## config.mk

```make
export PLATFORM = asap7
export DESIGN_NAME = random_pulse_monitor
export DESIGN_NICKNAME = d
export VERILOG_FILES = /design/src/rtl/random_pulse_monitor.sv
export SDC_FILE = /design/constraint.sdc
export NUM_CORES = 1
export LEC_CHECK = 0
export ABC_AREA = 1
export BUFFER_PORTS_ARGS = -buffer_cell BUFx2_ASAP7_75t_R
export CORE_AREA = 1 1 17.7 9.6
export CORNER = BC
export DETAILED_ROUTE_END_ITERATION = 16
export DIE_AREA = 0 0 18.7 10.6
export HOLD_SLACK_MARGIN = 15.0
export PLACE_DENSITY = 0.84
export SLEW_MARGIN = 20
export SYNTH_ARGS = -nofsm -noshare
export SYNTH_HDL_FRONTEND = slang
export SYNTH_SLANG_ARGS = --single-unit
```

## constraint.sdc

```tcl
# times in ps, capacitances in fF
create_clock -name clk -period 440 [get_ports clk]
set_clock_uncertainty 15 [all_clocks]
set_input_delay 0 -clock clk [delete_from_list [all_inputs] [get_ports clk]]
set_output_delay 0 -clock clk [all_outputs]
set_load 1 [all_outputs]
```

## src/rtl/random_pulse_monitor.sv

```systemverilog
// random_pulse_monitor: per-window pulse count, min/max inter-pulse interval and sticky rate flags.
// Optional alarm output enabled by defining RANDOM_PULSE_MONITOR_ALARM_EN.
`default_nettype none

module random_pulse_monitor #(
   parameter int WINDOW_LN2 = 8,
   parameter int CNT_W      = 16,
   parameter int INT_W      = 16,
   parameter int MIN_COUNT  = 8,
   parameter int MAX_COUNT  = 24
) (
   input  logic             clk,
   input  logic             rst,
   input  logic             ce,
   input  logic             pulse_in,
   input  logic             clear,
   output logic [CNT_W-1:0] window_count,
   output logic             window_valid,
   output logic [INT_W-1:0] min_interval,
   output logic [INT_W-1:0] max_interval,
   output logic             rate_low,
`ifdef RANDOM_PULSE_MONITOR_ALARM_EN
   output logic             alarm,
`endif
   output logic             rate_high
);

   typedef enum logic {WAIT_FIRST = 1'b0, RUN = 1'b1} state_t;

   localparam logic [CNT_W-1:0] CNT_ONES = {CNT_W{1'b1}};
   localparam logic [INT_W-1:0] INT_ONES = {INT_W{1'b1}};
   localparam logic [CNT_W-1:0] MIN_C    = CNT_W'(MIN_COUNT);
   localparam logic [CNT_W-1:0] MAX_C    = CNT_W'(MAX_COUNT);

   state_t                state;
   logic [WINDOW_LN2-1:0] pos;
   logic [CNT_W-1:0]      run_cnt;
   logic [INT_W-1:0]      ivl;
   logic                  prev;

   logic                  pulse_event;
   logic                  terminal;
   logic [CNT_W-1:0]      cnt_next;

   always_comb begin
      pulse_event = ce & pulse_in & ~prev;
      terminal    = &pos;
      cnt_next    = (pulse_event && (run_cnt != CNT_ONES)) ? run_cnt + 1'b1 : run_cnt;
   end

   always_ff @(posedge clk) begin
      if (rst) begin
         state        <= WAIT_FIRST;
         pos          <= '0;
         run_cnt      <= '0;
         ivl          <= '0;
         prev         <= 1'b0;
         window_count <= '0;
         window_valid <= 1'b0;
         min_interval <= INT_ONES;
         max_interval <= '0;
         rate_low     <= 1'b0;
         rate_high    <= 1'b0;
`ifdef RANDOM_PULSE_MONITOR_ALARM_EN
         alarm        <= 1'b0;
`endif
      end else begin
         window_valid <= 1'b0;
         // prev keeps tracking through clear so a held level is not recounted
         if (ce)
            prev <= pulse_in;
`ifdef RANDOM_PULSE_MONITOR_ALARM_EN
         alarm <= clear ? 1'b0 : (rate_low | rate_high);
`endif
         if (clear) begin
            state        <= WAIT_FIRST;
            pos          <= '0;
            run_cnt      <= '0;
            ivl          <= '0;
            window_count <= '0;
            min_interval <= INT_ONES;
            max_interval <= '0;
            rate_low     <= 1'b0;
            rate_high    <= 1'b0;
         end else if (ce) begin
            pos <= pos + 1'b1;
            if (terminal) begin
               window_count <= cnt_next;
               window_valid <= 1'b1;
               run_cnt      <= '0;
               if (cnt_next < MIN_C)
                  rate_low <= 1'b1;
               if (cnt_next > MAX_C)
                  rate_high <= 1'b1;
            end else begin
               run_cnt <= cnt_next;
            end

            case (state)
               WAIT_FIRST: begin
                  if (pulse_event) begin
                     ivl   <= {{(INT_W-1){1'b0}}, 1'b1};
                     state <= RUN;
                  end
               end
               RUN: begin
                  if (pulse_event) begin
                     if (ivl < min_interval)
                        min_interval <= ivl;
                     if (ivl > max_interval)
                        max_interval <= ivl;
                     ivl <= {{(INT_W-1){1'b0}}, 1'b1};
                  end else if (ivl != INT_ONES) begin
                     ivl <= ivl + 1'b1;
                  end
               end
               default: state <= WAIT_FIRST;
            endcase
         end
      end
   end

endmodule

`default_nettype wire
```

### After elaboration in Yosys (flattened, before gate mapping)

Index checks and enable logic that the tools add are counted.

| storage, ports and cells | value |
|---|---|
| flip-flop bits (word level) | 93 |
| bits of input ports | 5 |
| output and inout bits | 51 |
| word-level logic and storage cells | 46 |

| cells by class | value |
|---|---|
| add/subtract/negate cells | 3 |
| reductions and logical operators | 10 |
| order comparisons | 4 |
| bitwise logic cells | 5 |
| equality and inequality tests | 4 |
| multiplexer cells | 9 |

Operator list:

| kind | number |
|---|---|
| $mux 16 | 5 |
| $add 16x1->16 const B | 2 |
| $ne 16x16->1 const B | 2 |
| $pmux 16 s2 | 1 |
| $reduce_and 10->1 | 2 |
| $gt 16x16->1 | 1 |
| $gt 16x5->1 const B | 1 |
| $lt 16x16->1 | 1 |
| $lt 16x4->1 const B | 1 |
| $reduce_and 9->1 | 1 |
| $add 8x1->8 const B | 1 |
| $reduce_and 4->1 | 2 |
| $reduce_and 8->1 | 1 |
| $mux 1 | 3 |
| $ne 3x1->1 const B | 1 |
| $not 1->1 | 3 |
| $reduce_and 3->1 | 1 |
| $reduce_or 3->1 | 1 |
| $and 1x1->1 | 2 |
| $ne 2x2->1 const B | 1 |
| $reduce_or 2->1 | 1 |
| $logic_and 1x1->1 | 1 |

### Longest topological paths before layout

Gate-level depths: netlist of the first run.

| logic depth | value |
|---|---|
| depth in word-level cells | 6 |
| gate-level depth with buffers | 13 |
| depth with buffers taken out | 12 |

### Least setup slack after synthesis of the first run

No wires, ideal clock.

| timing | value |
|---|---|
| path kind | register to register |
| from | register run_cnt[12] |
| to | register rate_low |
| setup time | 13.9 ps |
| period minus slack after synthesis | 254.7 ps |
| slack | 185.3 ps |
| data arrival time | 225.8 ps |
| stages on the path, launching flop included | 13 |
| path buffers | 1 |
| required time | 411.1 ps |
| cell sequence | DFFHQNx1 > NOR2x2 > NAND2x1 > NOR2x1 > AOI21x1 > BUFx6f > NOR2x1 > AOI21x1 > NAND2x1 > NOR2x1 > AND2x2 > NAND2x1 > AOI21x1 |

| between the ends | value |
|---|---|
| longest elaborated chain between the ends | 5 |
| elaborated cells on any way between the ends | 6 |
| those cells by class | add/sub (1); order compare (1); eq/ne (1); mux (1); reduce/logical (2) |

RTL lines:

| item | line | RTL |
|---|---|---|
| from (decl) | 37 | `logic [CNT_W-1:0] run_cnt;` |
| from (signal assigned) | 96 | `run_cnt <= cnt_next;` |
| branches (longest 2 deep; another with $add 16x1->16) | -- |  |
| $mux 16 * | 48 | `cnt_next = (pulse_event && (run_cnt != CNT_ONES)) ? run_cnt + 1'b1 : run_cnt;` |
| $lt 16x4->1 * | 91 | `if (cnt_next < MIN_C)` |
| $reduce_and 10->1 (no source line) * | -- |  |
| to (signal assigned) | 62 | `rate_low <= 1'b0;` |
| to (signal assigned) | 83 | `rate_low <= 1'b0;` |
| to (signal assigned) | 92 | `rate_low <= 1'b1;` |
| to (decl) | 21 | `output logic rate_low,` |

Mark *: on every way between the ends.
A chain may end at the register's enable or synchronous reset.

### Worst setup path after layout of the first run

| timing | value |
|---|---|
| from | register run_cnt[12] |
| to | register rate_high |

| between the ends | value |
|---|---|
| longest elaborated chain between the ends | 5 |
| elaborated cells on any way between the ends | 6 |
| those cells by class | add/sub (1); order compare (1); eq/ne (1); mux (1); reduce/logical (2) |

RTL lines:

| item | line | RTL |
|---|---|---|
| branches (longest 2 deep; another with $add 16x1->16) | -- |  |
| $mux 16 * | 48 |  |
| $gt 16x5->1 * | 93 | `if (cnt_next > MAX_C)` |
| $reduce_and 10->1 (no source line) * | -- |  |
| to (signal assigned) | 63 | `rate_high <= 1'b0;` |
| to (signal assigned) | 84 | `rate_high <= 1'b0;` |
| to (signal assigned) | 94 | `rate_high <= 1'b1;` |
| to (decl) | 25 | `output logic rate_high` |

Marks and branches as above.

==> reports/metrics.json, run 1 <==
{
  "run_status": {"value": "complete, no violations"},
  "largest_net_degree_at_the_start_of_global_routing": {"value": 41},
  "buffer_ports.inserted": {"value": 55},
  "clock_tree.buffer_depth": {"value": 2},
  "clkTransAtPathRegs": {"value": 25, "unit": "ps"},
  "critPathTopFamily": {"value": "simple AND/OR/NAND/NOR gates"},
  "finalMaxSlewViolations": {"value": 0},
  "drc_errors": {"value": 0},
  "number_of_global_route_vias_before_repair": {"value": 5387},
  "synth_simple_gate_area_share": {"value": 30.0, "unit": "%"},
  "timing.final.crit_share": {"value": 70.1, "unit": "%"},
  "worstSkewPairLatency": {"value": 51, "unit": "ps"},
  "cts.htree.levels": {"value": 3},
  "critPathLaunchType": {"value": "flip-flop"},
  "comb_power_share": {"value": 6.5, "unit": "%"},
  "synth_xor_area_share": {"value": 2.95, "unit": "%"},
  "grt.overflow.total": {"value": 0},
  "global_route_wire_length_before_repair": {"value": 2660, "unit": "microns"},
  "filler_cell_count": {"value": 693},
  "tritoncts": {"value": "done"},
  "share_seq_of_total_power": {"value": 53.1, "unit": "%"},
  "place.detailed.hpwl": {"value": 1260, "unit": "microns"},
  "setup_tns": {"value": 0, "unit": "ps"},
  "path_max_fanout": {"value": 14},
  "slew_at_the_pin_closest_to_its_max_slew_limit": {"value": 118, "unit": "ps"},
  "postSynthNetCount": {"value": 707},
  "yosysWarnings": {"value": 1},
  "critPathSlowestCell": {"value": "DFFHQNx1_ASAP7_75t_R"},
  "clock_buffers_created_by_tritoncts": {"value": 9},
  "cp_most_frequent_cell": {"value": "NAND2x1_ASAP7_75t_R"},
  "routed-via-count": {"value": 5932},
  "routabilityCongestion": {"value": 0.615},
  "grt.total_usage": {"value": 10.5, "unit": "%"},
  "power.clock.fraction": {"value": 40.5, "unit": "%"},
  "layout.nets": {"value": 770},
  "drt-m2-wl": {"value": 724, "unit": "microns"},
  "layout-drive-gt1-share": {"value": 26.9, "unit": "%"},
  "antenna_left": {"value": 0},
  "routed_wire_length_per_instance": {"value": 1.98, "unit": "microns"},
  "setup_repair_after_global_routing_missed_its_margin": {"value": "no"},
  "syn-instance-count": {"value": 702},
  "sw_frac_of_total": {"value": 24.7, "unit": "%"},
  "avgViaCountPerCell": {"value": 7.13},
  "cell_internal_pwr": {"value": 453, "unit": "uW"},
  "layout_min_cycle_time": {"value": 308, "unit": "ps"},
  "cts_post_setup_buffers_inserted": {"value": 0},
  "min_path_type": {"value": "in -> reg"},
  "clock_root_buffer_master": {"value": "BUFx4_ASAP7_75t_R"},
  "synthAdderAreaFrac": {"value": 1.28, "unit": "%"},
  "crit_path_end_kind": {"value": "flip-flop"},
  "clock_sinks": {"value": 93},
  "insertedDiodeCount": {"value": 0},
  "pwr_density": {"value": 6690, "unit": "nW/um^2"},
  "area_of_the_die": {"value": 198, "unit": "sq um"},
  "crit_required": {"value": 466, "unit": "ps"},
  "timing_hold_violations_final": {"value": 0},
  "num_rows": {"value": 31},
  "syn2layout_area_growth": {"value": 9.60, "unit": "%"},
  "critical_path.cell_chain": {"value": "NOR2x2, NAND2x1, NOR2x1, AOI21x1, INVx2, NAND2x1, NAND2x1, NAND2x1, NOR2x1, NAND3x1, OAI21x1, NAND2x1"},
  "setup-violations-final": {"value": 0},
  "detailroute.wirelength.m4": {"value": 204, "unit": "microns"},
  "ir_drop": {"value": 2890, "unit": "uV"},
  "netlist_area": {"value": 82.1, "unit": "sq um"},
  "critical_path.n_buffers_inverters": {"value": 1},
  "mean_area_per_synthesized_cell": {"value": 0.117, "unit": "sq um"},
  "setup_slack": {"value": 132, "unit": "ps"},
  "boundaryPins": {"value": 56},
  "dp_slack": {"value": 137, "unit": "ps"},
  "critical_path.max_stage_delay": {"value": 58, "unit": "ps"},
  "leakage": {"value": 58.0, "unit": "nW"},
  "area_of_the_core": {"value": 139, "unit": "sq um"},
  "synth.ff_latch_count": {"value": 93},
  "detailedRoute.firstIterationViolations": {"value": 118},
  "seq_area_frac_synth": {"value": 33.0, "unit": "%"},
  "max-slew-margin-rel": {"value": 63.0, "unit": "%"},
  "worst-endpoint-arrival": {"value": 334, "unit": "ps"},
  "die_w": {"value": 18.7, "unit": "microns"},
  "main_combinational_cell_family_by_area_after_synthesis": {"value": "simple AND/OR/NAND/NOR gates"},
  "floorplan.initialDensity": {"value": 59.0, "unit": "%"},
  "fmaxAchievable": {"value": 3.24, "unit": "GHz"},
  "yosysUniqueCellTypes": {"value": 35},
  "post_cts_resize_count": {"value": 0},
  "power.net_switching": {"value": 149, "unit": "uW"},
  "detail_route.first_pass.iterations": {"value": 4},
  "maxCapViolCount": {"value": 0},
  "crit_path_category": {"value": "reg -> reg"},
  "wl_m3": {"value": 690, "unit": "microns"},
  "routed_wirelength": {"value": 1650, "unit": "microns"},
  "dieHeight": {"value": 10.6, "unit": "microns"},
  "synth_compound_area_share": {"value": 22.9, "unit": "%"}
}
placed cells by master, fill, tap and decap left out, drive strengths merged, types with 2 or more instances in the layout:
cell type,netlist,final
AOI22,4,4
OR4,4,4
INV,132,135
NAND2,67,67
AO21,23,23
OA211,6,6
AOI21,30,30
AO32,4,4
XNOR2,10,10
NOR3,3,3
NAND3,9,9
AND2,52,52
XOR2,5,5
AND4,4,4
OR3,2,2
OA21,15,15
AND3,18,18
NOR2,104,104
AOI211,2,2
DFFHQN,93,93
OAI21,52,52
AO22,23,23
BUF,28,92
MAJ,8,8
synthesized netlist by cell type (all sizes together):
library cell	number	share of area, %
DFFHQN	93	33
OA21	15	1.9
AOI221	1	0.25
AND2	52	5.5
NOR3	3	0.59
OAI21	52	7.4
XNOR2	10	2.0
OR3	2	0.21
INV	132	7.1
AO31	1	0.28
XOR2	5	0.99
AO21	23	2.4
AND3	18	1.9
AO22	23	3.7
BUF	28	2.8
MAJ	8	1.3
OR4	4	0.50
OA22	1	0.18
NOR2	104	12
AOI211	2	0.43
NAND3	9	1.8
AOI21	30	4.3
AND4	4	0.50
AO32	4	0.57
AOI22	4	0.71
NAND2	67	7.3
OR2	1	0.11
OA211	6	0.85
final timing paths:
check	startpoint	end	slack (ps)	depth (start not counted)
max	run_cnt[12]	rate_high	132	12
min reg2reg	min_interval[1]	min_interval[1]	22	1
max reg2reg	run_cnt[12]	rate_high	132	12
min	clear	max_interval[10]	20	7
stage by stage:
step / hold slack [ps] / area, sq um / instances / power (mW) / utilization [%]
global placement: 4.04 / 85.9 / 794 / 0.367 / 61.7
CTS: 17.2 / 90.0 / 832 / 0.601 / 64.7
finish: 20.2 / 90.0 / 832 / 0.602 / 64.7
detailed placement: 3.65 / 85.9 / 794 / 0.367 / 61.7
floorplan: -10.7 / 82.1 / 702 / 0.363 / -
global route: 21.4 / 90.0 / 832 / 0.613 / 64.7
cell type report:
| class | instances | area, sq um | area share [%] |
|---|---|---|---|
| clock buffer | 12 | 1.91 | 2.12 |
| sequential | 93 | 27.1 | 30.1 |
| inverter | 132 | 5.83 | 6.48 |
| multi-input combinational | 449 | 46.9 | 52.1 |
| clock inverter | 4 | 0.583 | 0.648 |
| timing repair buffer | 80 | 5.88 | 6.53 |
| tap | 62 | 1.81 | 2.01 |
sequential cells by signal, summed over array words and instances (netlist names):
| register | cells |
|---|---|
| ivl | 16 |
| max_interval | 16 |
| prev | 1 |
| min_interval | 16 |
| rate_high | 1 |
| window_count | 16 |
| state | 1 |
| window_valid | 1 |
| rate_low | 1 |
| run_cnt | 16 |
| pos | 8 |
power by group through the flow:
stage                     combinational (mW)  sequential (mW)  clock (mW)
after global routing                  0.0409            0.320       0.253
final                                 0.0390            0.319       0.244
after CTS                             0.0386            0.319       0.243
after detailed placement              0.0346            0.333           0
after floorplan                       0.0307            0.332           0
after global placement                0.0341            0.333           0
kinds of logic after synthesis:
family	count (synthesis)
AO/OA/AOI/OAI	162
buffers and inverters	160
AND/OR/NAND/NOR	264
flip-flops	93
XOR/XNOR	15
adder cells (fa/ha/maj)	8
tightest hold or removal path, stage by stage:
cell and delay [ps]:
BUFx2_ASAP7_75t_R 10, BUFx2_ASAP7_75t_R 12, BUFx2_ASAP7_75t_R 12, NOR2x1_ASAP7_75t_R 7
BUFx3_ASAP7_75t_R 35, OAI21x1_ASAP7_75t_R 11, NOR2x1_ASAP7_75t_R 8
repair_timing:
item / CTS / global route
hold endpoints to repair: 72 / 0
setup endpoints to repair: 0 / 0
hold buffers: 22 / 0
per-layer routing:
metal  vias to the layer above  part of all wire, %  track usage (%)
M5                           0                  1.8             1.77
M7                           -                    0                0
M1                        2339                    -                -
M2                        3148                   44             28.5
M3                         406                   42             18.0
M4                          39                   12             3.06
M6                           0                    0                0
(Power assumes the default switching activity.)
==> run 2: changes to the inputs <==
Settings changed: CORE_AREA 1 1 17.7 9.6 to 1 1 18.4 10, DIE_AREA 0 0 18.7 10.6 to 0 0 19.4 11, PLACE_DENSITY 0.84 to 0.81.
Clock period 440 ps to 270 ps, I/O delays scaled along.
==> reports/metrics.json, run 2 (same netlist as run 1, synthesis figures left out) <==
{
  "run_status": {"value": "complete, no violations", "change": "unchanged"},
  "post-route-cell-area": {"value": 93.1, "unit": "sq um", "change": "was 90.0 sq um"},
  "comb_power_share": {"value": 7.5, "unit": "%", "change": "was 6.5%"},
  "layout.cells.most_common": {"value": "INVx1_ASAP7_75t_R", "change": "unchanged"},
  "grt.total_usage": {"value": 9.80, "unit": "%", "change": "was 10.5%"},
  "die_w": {"value": 19.4, "unit": "microns", "change": "was 18.7 microns"},
  "power.net_switching": {"value": 244, "unit": "uW", "change": "was 149 uW"},
  "area_of_the_core": {"value": 154, "unit": "sq um", "change": "was 139 sq um"},
  "slew_at_the_pin_closest_to_its_max_slew_limit": {"value": 79.1, "unit": "ps", "change": "was 118 ps"},
  "area_of_the_die": {"value": 213, "unit": "sq um", "change": "was 198 sq um"},
  "min_path_type": {"value": "reg -> reg", "change": "was in -> reg"},
  "routed_wirelength": {"value": 1690, "unit": "microns", "change": "was 1650 microns"},
  "worstSkewPairLatency": {"value": 51, "unit": "ps", "change": "about the same"},
  "worst_hold_path.num_cells": {"value": 1, "change": "was 7"},
  "timing_hold_violations_final": {"value": 0, "change": "unchanged"},
  "drc_errors": {"value": 0, "change": "unchanged"},
  "place.detailed.hpwl": {"value": 1330, "unit": "microns", "change": "was 1260 microns"},
  "setup_tns": {"value": 0, "unit": "ps", "change": "unchanged"},
  "setup-violations-final": {"value": 0, "change": "unchanged"},
  "max-slew-margin-rel": {"value": 75.3, "unit": "%", "change": "was 63.0%"},
  "post_layout_nonfiller_instances": {"value": 871, "change": "was 832"},
  "tritoncts": {"value": "done", "change": "unchanged"},
  "origin_of_the_worst_setup_path": {"value": "run_cnt[1]", "change": "was run_cnt[12]"},
  "layout.nets": {"value": 805, "change": "was 770"},
  "detail_route.first_pass.iterations": {"value": 4, "change": "unchanged"},
  "cts.htree.levels": {"value": 3, "change": "unchanged"},
  "p_total": {"value": 932, "unit": "uW", "change": "was 602 uW"},
  "routed_wire_length_per_instance": {"value": 1.94, "unit": "microns", "change": "was 1.98 microns"},
  "worst_hold_slack": {"value": 21.0, "unit": "ps", "change": "was 20.2 ps"},
  "timing.final.crit_share": {"value": 97.7, "unit": "%", "change": "was 70.1%"},
  "syn2layout_area_growth": {"value": 13.4, "unit": "%", "change": "was 9.60%"},
  "share_seq_of_total_power": {"value": 55.8, "unit": "%", "change": "was 53.1%"},
  "insertedDiodeCount": {"value": 0, "change": "unchanged"},
  "layout_min_cycle_time": {"value": 264, "unit": "ps", "change": "was 308 ps"},
  "worst_r2r_startpoint": {"value": "run_cnt[1]", "change": "was run_cnt[12]"},
  "mostFrequentLayoutCells": {"value": "INVx1_ASAP7_75t_R, NOR2x1_ASAP7_75t_R, DFFHQNx1_ASAP7_75t_R, BUFx2_ASAP7_75t_R, NAND2x1_ASAP7_75t_R", "change": "unchanged"},
  "critical_path.n_buffers_inverters": {"value": 2, "change": "was 1"},
  "power.clock.fraction": {"value": 36.7, "unit": "%", "change": "was 40.5%"},
  "min_delay_worst_endpoint": {"value": "min_interval[1]", "change": "was max_interval[10]"},
  "crit_path_category": {"value": "reg -> reg", "change": "unchanged"},
  "maxCapViolCount": {"value": 0, "change": "unchanged"},
  "critPathLaunchType": {"value": "flip-flop", "change": "unchanged"},
  "filler_cell_count": {"value": 786, "change": "was 693"},
  "detailedRoute.firstIterationViolations": {"value": 86, "change": "was 118"},
  "leakage": {"value": 62.3, "unit": "nW", "change": "was 58.0 nW"},
  "routed-via-count": {"value": 6087, "change": "was 5,932"},
  "start_point_of_the_worst_hold_path": {"value": "min_interval[1]", "change": "was clear"},
  "critical_path.cell_chain": {"value": "NOR2x2, BUFx3, NAND2x1, NOR2x1, NOR2x1, OAI21x1, NAND2x1, INVx1, OR3x1, NOR2x1, NAND2x1, AOI21x1", "change": "was NOR2x2, NAND2x1, NOR2x1, AOI21x1, INVx2, NAND2x1, NAND2x1, NAND2x1, NOR2x1, NAND3x1, OAI21x1, NAND2x1"},
  "fmaxAchievable": {"value": 3.79, "unit": "GHz", "change": "was 3.24 GHz"},
  "antenna_left": {"value": 0, "change": "unchanged"},
  "crit_required": {"value": 292, "unit": "ps", "change": "was 466 ps"},
  "buffer_ports.inserted": {"value": 55, "change": "unchanged"},
  "dp_slack": {"value": 2.51, "unit": "ps", "change": "was 137 ps"},
  "clock_sinks": {"value": 93, "change": "unchanged"},
  "avgViaCountPerCell": {"value": 6.99, "change": "was 7.13"},
  "pwr_density": {"value": 10000, "unit": "nW/um^2", "change": "was 6690 nW/um^2"},
  "ir_drop": {"value": 3720, "unit": "uV", "change": "was 2890 uV"},
  "clock_tree.buffer_depth": {"value": 2, "change": "unchanged"},
  "setup_slack": {"value": 6.12, "unit": "ps", "change": "was 132 ps"},
  "path_max_fanout": {"value": 5, "change": "was 14"},
  "clock_root_buffer_master": {"value": "BUFx4_ASAP7_75t_R", "change": "unchanged"},
  "cell_internal_pwr": {"value": 688, "unit": "uW", "change": "was 453 uW"},
  "global_route_wire_length_before_repair": {"value": 2710, "unit": "microns", "change": "was 2660 microns"},
  "boundaryPins": {"value": 56, "change": "unchanged"},
  "grt.overflow.total": {"value": 0, "change": "unchanged"},
  "sw_frac_of_total": {"value": 26.2, "unit": "%", "change": "was 24.7%"},
  "reg2reg_slack": {"value": 6, "unit": "ps", "change": "was 132 ps"},
  "largest_net_degree_at_the_start_of_global_routing": {"value": 23, "change": "was 41"},
  "floorplan.initialDensity": {"value": 53.2, "unit": "%", "change": "was 59.0%"},
  "clock_buffers_created_by_tritoncts": {"value": 9, "change": "unchanged"},
  "crit_path_end_kind": {"value": "flip-flop", "change": "unchanged"},
  "worst_r2r_path_depth": {"value": 12, "change": "unchanged"},
  "critical_path.max_stage_delay": {"value": 53, "unit": "ps", "change": "was 58 ps"},
  "finalMaxSlewViolations": {"value": 0, "change": "unchanged"},
  "placed_cells_incl_taps": {"value": 832, "change": "was 794"},
  "detailed_place.area": {"value": 89.2, "unit": "sq um", "change": "was 85.9 sq um"},
  "number_of_global_route_vias_before_repair": {"value": 5496, "change": "was 5,387"},
  "final_util": {"value": 60.3, "unit": "%", "change": "was 64.7%"},
  "routabilityCongestion": {"value": 0.600, "change": "was 0.615"},
  "dieHeight": {"value": 11, "unit": "microns", "change": "was 10.6 microns"},
  "critPathSlowestCell": {"value": "DFFHQNx1_ASAP7_75t_R", "change": "unchanged"},
  "regToRegEndpoint": {"value": "rate_low", "change": "was rate_high"},
  "clkTransAtPathRegs": {"value": 24, "unit": "ps", "change": "was 25 ps"},
  "setup_repair_after_global_routing_missed_its_margin": {"value": "no", "change": "unchanged"},
  "layout-drive-gt1-share": {"value": 30.2, "unit": "%", "change": "was 26.9%"},
  "critPathTopFamily": {"value": "simple AND/OR/NAND/NOR gates", "change": "unchanged"},
  "num_rows": {"value": 33, "change": "was 31"},
  "worst-endpoint-arrival": {"value": 286, "unit": "ps", "change": "was 334 ps"}
}
## run 2: area by class of cell
type,count,area [sq um],share of cell area (%)
Clock buffer,10,1.36,1.46
Clock inverter,6,0.714,0.767
Inverter,132,5.83,6.26
Multi-Input combinational cell,449,46.9,50.4
Sequential cell,93,27.1,29.1
Tap cell,66,1.92,2.07
Timing Repair Buffer,115,9.26,9.94
## run 2: worst max path at each step
stage                      to  slack, ps  cells past startpoint
CTS                  rate_low          2                     12
global route         rate_low        0.1                     12
detailed placement  rate_high          3                     12
floorplan            rate_low         15                     12
finish               rate_low          6                     12
global placement    rate_high          7                     12
## run 2: metal layers
metal | vias to the layer above | GRT usage [%] | share of wire (%) | routed length, microns
M1 | 2408 | - | - | -
M2 | 3236 | 25.6 | 43 | 736
M3 | 404 | 16.8 | 41 | 687
M4 | 39 | 3.72 | 14 | 235
M5 | 0 | 1.80 | 1.9 | 33
M6 | 0 | 0 | 0 | 0
M7 | - | 0 | 0 | 0
## run 2: repair_timing
action	4_1_cts	5_1_grt
endpoints found under the setup margin	0	10
hold endpoints to repair	57	0
hold buffers	20	0
gates resized for setup	0	1
setup buffers	0	3
## run 2: power groups by stage
stage                     Combinational, mW  Clock (mW)  Sequential, mW
after floorplan                      0.0499           0           0.542
after global placement               0.0600           0           0.542
after global routing                 0.0730       0.356           0.520
after detailed placement             0.0610           0           0.542
final                                0.0701       0.342           0.520
after CTS                            0.0678       0.343           0.520
==> run 3: changes to the inputs <==
Settings changed: BUFFER_PORTS_ARGS -buffer_cell BUFx2_ASAP7_75t_R to default, CORE_AREA 1 1 18.4 10 to 1 1 18 9.8, DIE_AREA 0 0 19.4 11 to 0 0 19 10.8, DONT_BUFFER_PORTS from default to 1.
==> reports/metrics.json, run 3 (same netlist as run 1, synthesis figures left out) <==
{
  "run_status": {"value": "complete, no violations", "change": "unchanged"},
  "largest_net_degree_at_the_start_of_global_routing": {"value": 39, "change": "was 23"},
  "dp_slack": {"value": 6.56, "unit": "ps", "change": "was 2.51 ps"},
  "max-slew-margin-rel": {"value": 53.5, "unit": "%", "change": "was 75.3%"},
  "path_max_fanout": {"value": 16, "change": "was 5"},
  "slew_at_the_pin_closest_to_its_max_slew_limit": {"value": 149, "unit": "ps", "change": "was 79.1 ps"},
  "cts.htree.levels": {"value": 3, "change": "unchanged"},
  "clock_tree.buffer_depth": {"value": 2, "change": "unchanged"},
  "critPathLaunchType": {"value": "flip-flop", "change": "unchanged"},
  "tritoncts": {"value": "done", "change": "unchanged"},
  "clock_sinks": {"value": 93, "change": "unchanged"},
  "routabilityCongestion": {"value": 0.618, "change": "was 0.600"},
  "final_util": {"value": 61.2, "unit": "%", "change": "was 60.3%"},
  "setup_tns": {"value": 0, "unit": "ps", "change": "unchanged"},
  "detailed_place.area": {"value": 85.1, "unit": "sq um", "change": "was 89.2 sq um"},
  "drc_errors": {"value": 0, "change": "unchanged"},
  "post-route-cell-area": {"value": 89.6, "unit": "sq um", "change": "was 93.1 sq um"},
  "area_of_the_core": {"value": 147, "unit": "sq um", "change": "was 154 sq um"},
  "layout-drive-gt1-share": {"value": 25.9, "unit": "%", "change": "was 30.2%"},
  "filler_cell_count": {"value": 720, "change": "was 786"},
  "timing_hold_violations_final": {"value": 0, "change": "unchanged"},
  "critPathSlowestCell": {"value": "DFFHQNx2_ASAP7_75t_R", "change": "was DFFHQNx1_ASAP7_75t_R"},
  "area_of_the_die": {"value": 205, "unit": "sq um", "change": "was 213 sq um"},
  "layout.nets": {"value": 758, "change": "was 805"},
  "crit_path_category": {"value": "reg -> reg", "change": "unchanged"},
  "detail_route.first_pass.iterations": {"value": 4, "change": "unchanged"},
  "global_route_wire_length_before_repair": {"value": 2710, "unit": "microns", "change": "about the same"},
  "setup_slack": {"value": 3.40, "unit": "ps", "change": "was 6.12 ps"},
  "finalMaxSlewViolations": {"value": 0, "change": "unchanged"},
  "clock_buffers_created_by_tritoncts": {"value": 9, "change": "unchanged"},
  "maxCapViolCount": {"value": 0, "change": "unchanged"},
  "layout.cells.most_common": {"value": "INVx1_ASAP7_75t_R", "change": "unchanged"},
  "cp_most_frequent_cell": {"value": "NOR2x1_ASAP7_75t_R"},
  "clock_root_buffer_master": {"value": "BUFx4_ASAP7_75t_R", "change": "unchanged"},
  "layout_min_cycle_time": {"value": 267, "unit": "ps", "change": "was 264 ps"},
  "grt.overflow.total": {"value": 0, "change": "unchanged"},
  "antenna_left": {"value": 0, "change": "unchanged"},
  "worst-endpoint-arrival": {"value": 292, "unit": "ps", "change": "was 286 ps"},
  "number_of_global_route_vias_before_repair": {"value": 5387, "change": "was 5,496"},
  "detailedRoute.firstIterationViolations": {"value": 75, "change": "was 86"},
  "routed-via-count": {"value": 5943, "change": "was 6,087"},
  "routed_wirelength": {"value": 1710, "unit": "microns", "change": "was 1690 microns"},
  "critical_path.max_stage_delay": {"value": 55, "unit": "ps", "change": "was 53 ps"},
  "critical_path.cell_chain": {"value": "INVx2, NOR2x1, INVx1, NAND2x1, NOR2x1, AND4x1, AO31x2, NOR2x2, BUFx6f, AND2x2, NOR2x1", "change": "was NOR2x2, BUFx3, NAND2x1, NOR2x1, NOR2x1, OAI21x1, NAND2x1, INVx1, OR3x1, NOR2x1, NAND2x1, AOI21x1"},
  "timing.final.crit_share": {"value": 98.7, "unit": "%", "change": "was 97.7%"},
  "grt.total_usage": {"value": 10.5, "unit": "%", "change": "was 9.80%"},
  "wl_m3": {"value": 693, "unit": "microns", "change": "was 687 microns"},
  "insertedDiodeCount": {"value": 0, "change": "unchanged"},
  "drt-m2-wl": {"value": 698, "unit": "microns", "change": "was 736 microns"},
  "routed.top_layer": {"value": "M6", "change": "was M5"},
  "mostFrequentLayoutCells": {"value": "INVx1_ASAP7_75t_R, NOR2x1_ASAP7_75t_R, DFFHQNx1_ASAP7_75t_R, NAND2x1_ASAP7_75t_R", "change": "was INVx1_ASAP7_75t_R, NOR2x1_ASAP7_75t_R, DFFHQNx1_ASAP7_75t_R, BUFx2_ASAP7_75t_R, NAND2x1_ASAP7_75t_R"},
  "crit_required": {"value": 296, "unit": "ps", "change": "was 292 ps"},
  "dieHeight": {"value": 10.8, "unit": "microns", "change": "was 11 microns"},
  "crit_path_end_kind": {"value": "flip-flop", "change": "unchanged"},
  "ir_drop": {"value": 4120, "unit": "uV", "change": "was 3720 uV"},
  "setup-violations-final": {"value": 0, "change": "unchanged"},
  "place.detailed.hpwl": {"value": 1310, "unit": "microns", "change": "was 1330 microns"},
  "detailroute.wirelength.m4": {"value": 275, "unit": "microns", "change": "was 235 microns"},
  "leakage": {"value": 58.6, "unit": "nW", "change": "was 62.3 nW"},
  "syn2layout_area_growth": {"value": 9.14, "unit": "%", "change": "was 13.4%"},
  "worstSkewPairLatency": {"value": 51, "unit": "ps", "change": "about the same"},
  "floorplan.initialDensity": {"value": 56.1, "unit": "%", "change": "was 53.2%"},
  "min_path_type": {"value": "reg -> reg", "change": "unchanged"},
  "num_rows": {"value": 32, "change": "was 33"},
  "die_w": {"value": 19, "unit": "microns", "change": "was 19.4 microns"},
  "buffer_ports.inserted": {"value": 0, "change": "was 55"},
  "setup_repair_after_global_routing_missed_its_margin": {"value": "no", "change": "unchanged"},
  "fmaxAchievable": {"value": 3.75, "unit": "GHz", "change": "was 3.79 GHz"},
  "routed_wire_length_per_instance": {"value": 2.08, "unit": "microns", "change": "was 1.94 microns"},
  "worst_hold_slack": {"value": 20.4, "unit": "ps", "change": "was 21.0 ps"},
  "avgViaCountPerCell": {"value": 7.23, "change": "was 6.99"},
  "boundaryPins": {"value": 56, "change": "unchanged"},
  "pwr_density": {"value": 10000, "unit": "nW/um^2", "change": "about the same"},
  "clkTransAtPathRegs": {"value": 23, "unit": "ps", "change": "was 24 ps"}
}
==> run 3: cell count changes in the layout (fill, tap and decap cells not counted), sizes merged <==
cell / before / now
CKINVDC: 1 / 2
INV: 137 / 135
BUF: 125 / 79
==> run 3: metrics by stage <==
stage | power (mW) | cells
6_report | 0.900 | 822
4_1_cts | 0.898 | 818
3_3_place_gp | 0.597 | 774
5_1_grt | 0.919 | 822
3_5_place_dp | 0.598 | 774
2_1_floorplan | 0.592 | 702
==> run 3: where the power goes <==
| group | switching, mW | total, mW | internal (mW) | leakage (nW) |
|---|---|---|---|---|
| clock | 0.200 | 0.310 | 0.109 | 1.22 |
| sequential | 0.00221 | 0.520 | 0.518 | 14.7 |
| combinational | 0.0440 | 0.0707 | 0.0267 | 42.6 |
| total | 0.247 | 0.900 | 0.654 | 58.6 |
==> run 3: repair_timing <==
item,in CTS,in global routing
gates resized for setup,0,1
hold buffers,28,0
setup buffers,0,4
endpoints found under the hold margin,93,0
setup endpoints to repair,0,11
==> run 3: worst max-delay path, delay by kind of cell, from the launching register on <==
kind / cells / cell delay (ps)
buffers and inverters: 3 / 50
AND/OR/NAND/NOR: 7 / 106
AO/OA/AOI/OAI: 1 / 22
flip-flops: 1 / 55
==> run 3: cell type report <==
type	count	area, sq um	area share, %
flip-flops and latches	93	27.1	30.3
repair buffers	68	5.89	6.57
clock inverters	5	0.919	1.02
clock buffers	11	1.11	1.24
well taps	64	1.87	2.08
multi-input cells	449	46.9	52.3
inverters	132	5.83	6.51
==> run 3: path summary, 6_finish.rpt <==
kind,start,to,slack [ps],depth (start not counted)
max,ivl[11],max_interval[2],3,11
min,min_interval[1],min_interval[1],20,1
max reg2reg,ivl[11],max_interval[2],3,11
min reg2reg,min_interval[1],min_interval[1],20,1
==> run 3: per-layer routing <==
layer	GRT usage, %	up-vias
M1	-	2315
M2	26.5	3137
M6	0	0
M4	4.42	48
M7	0	-
M3	18.2	441
M5	2.10	2
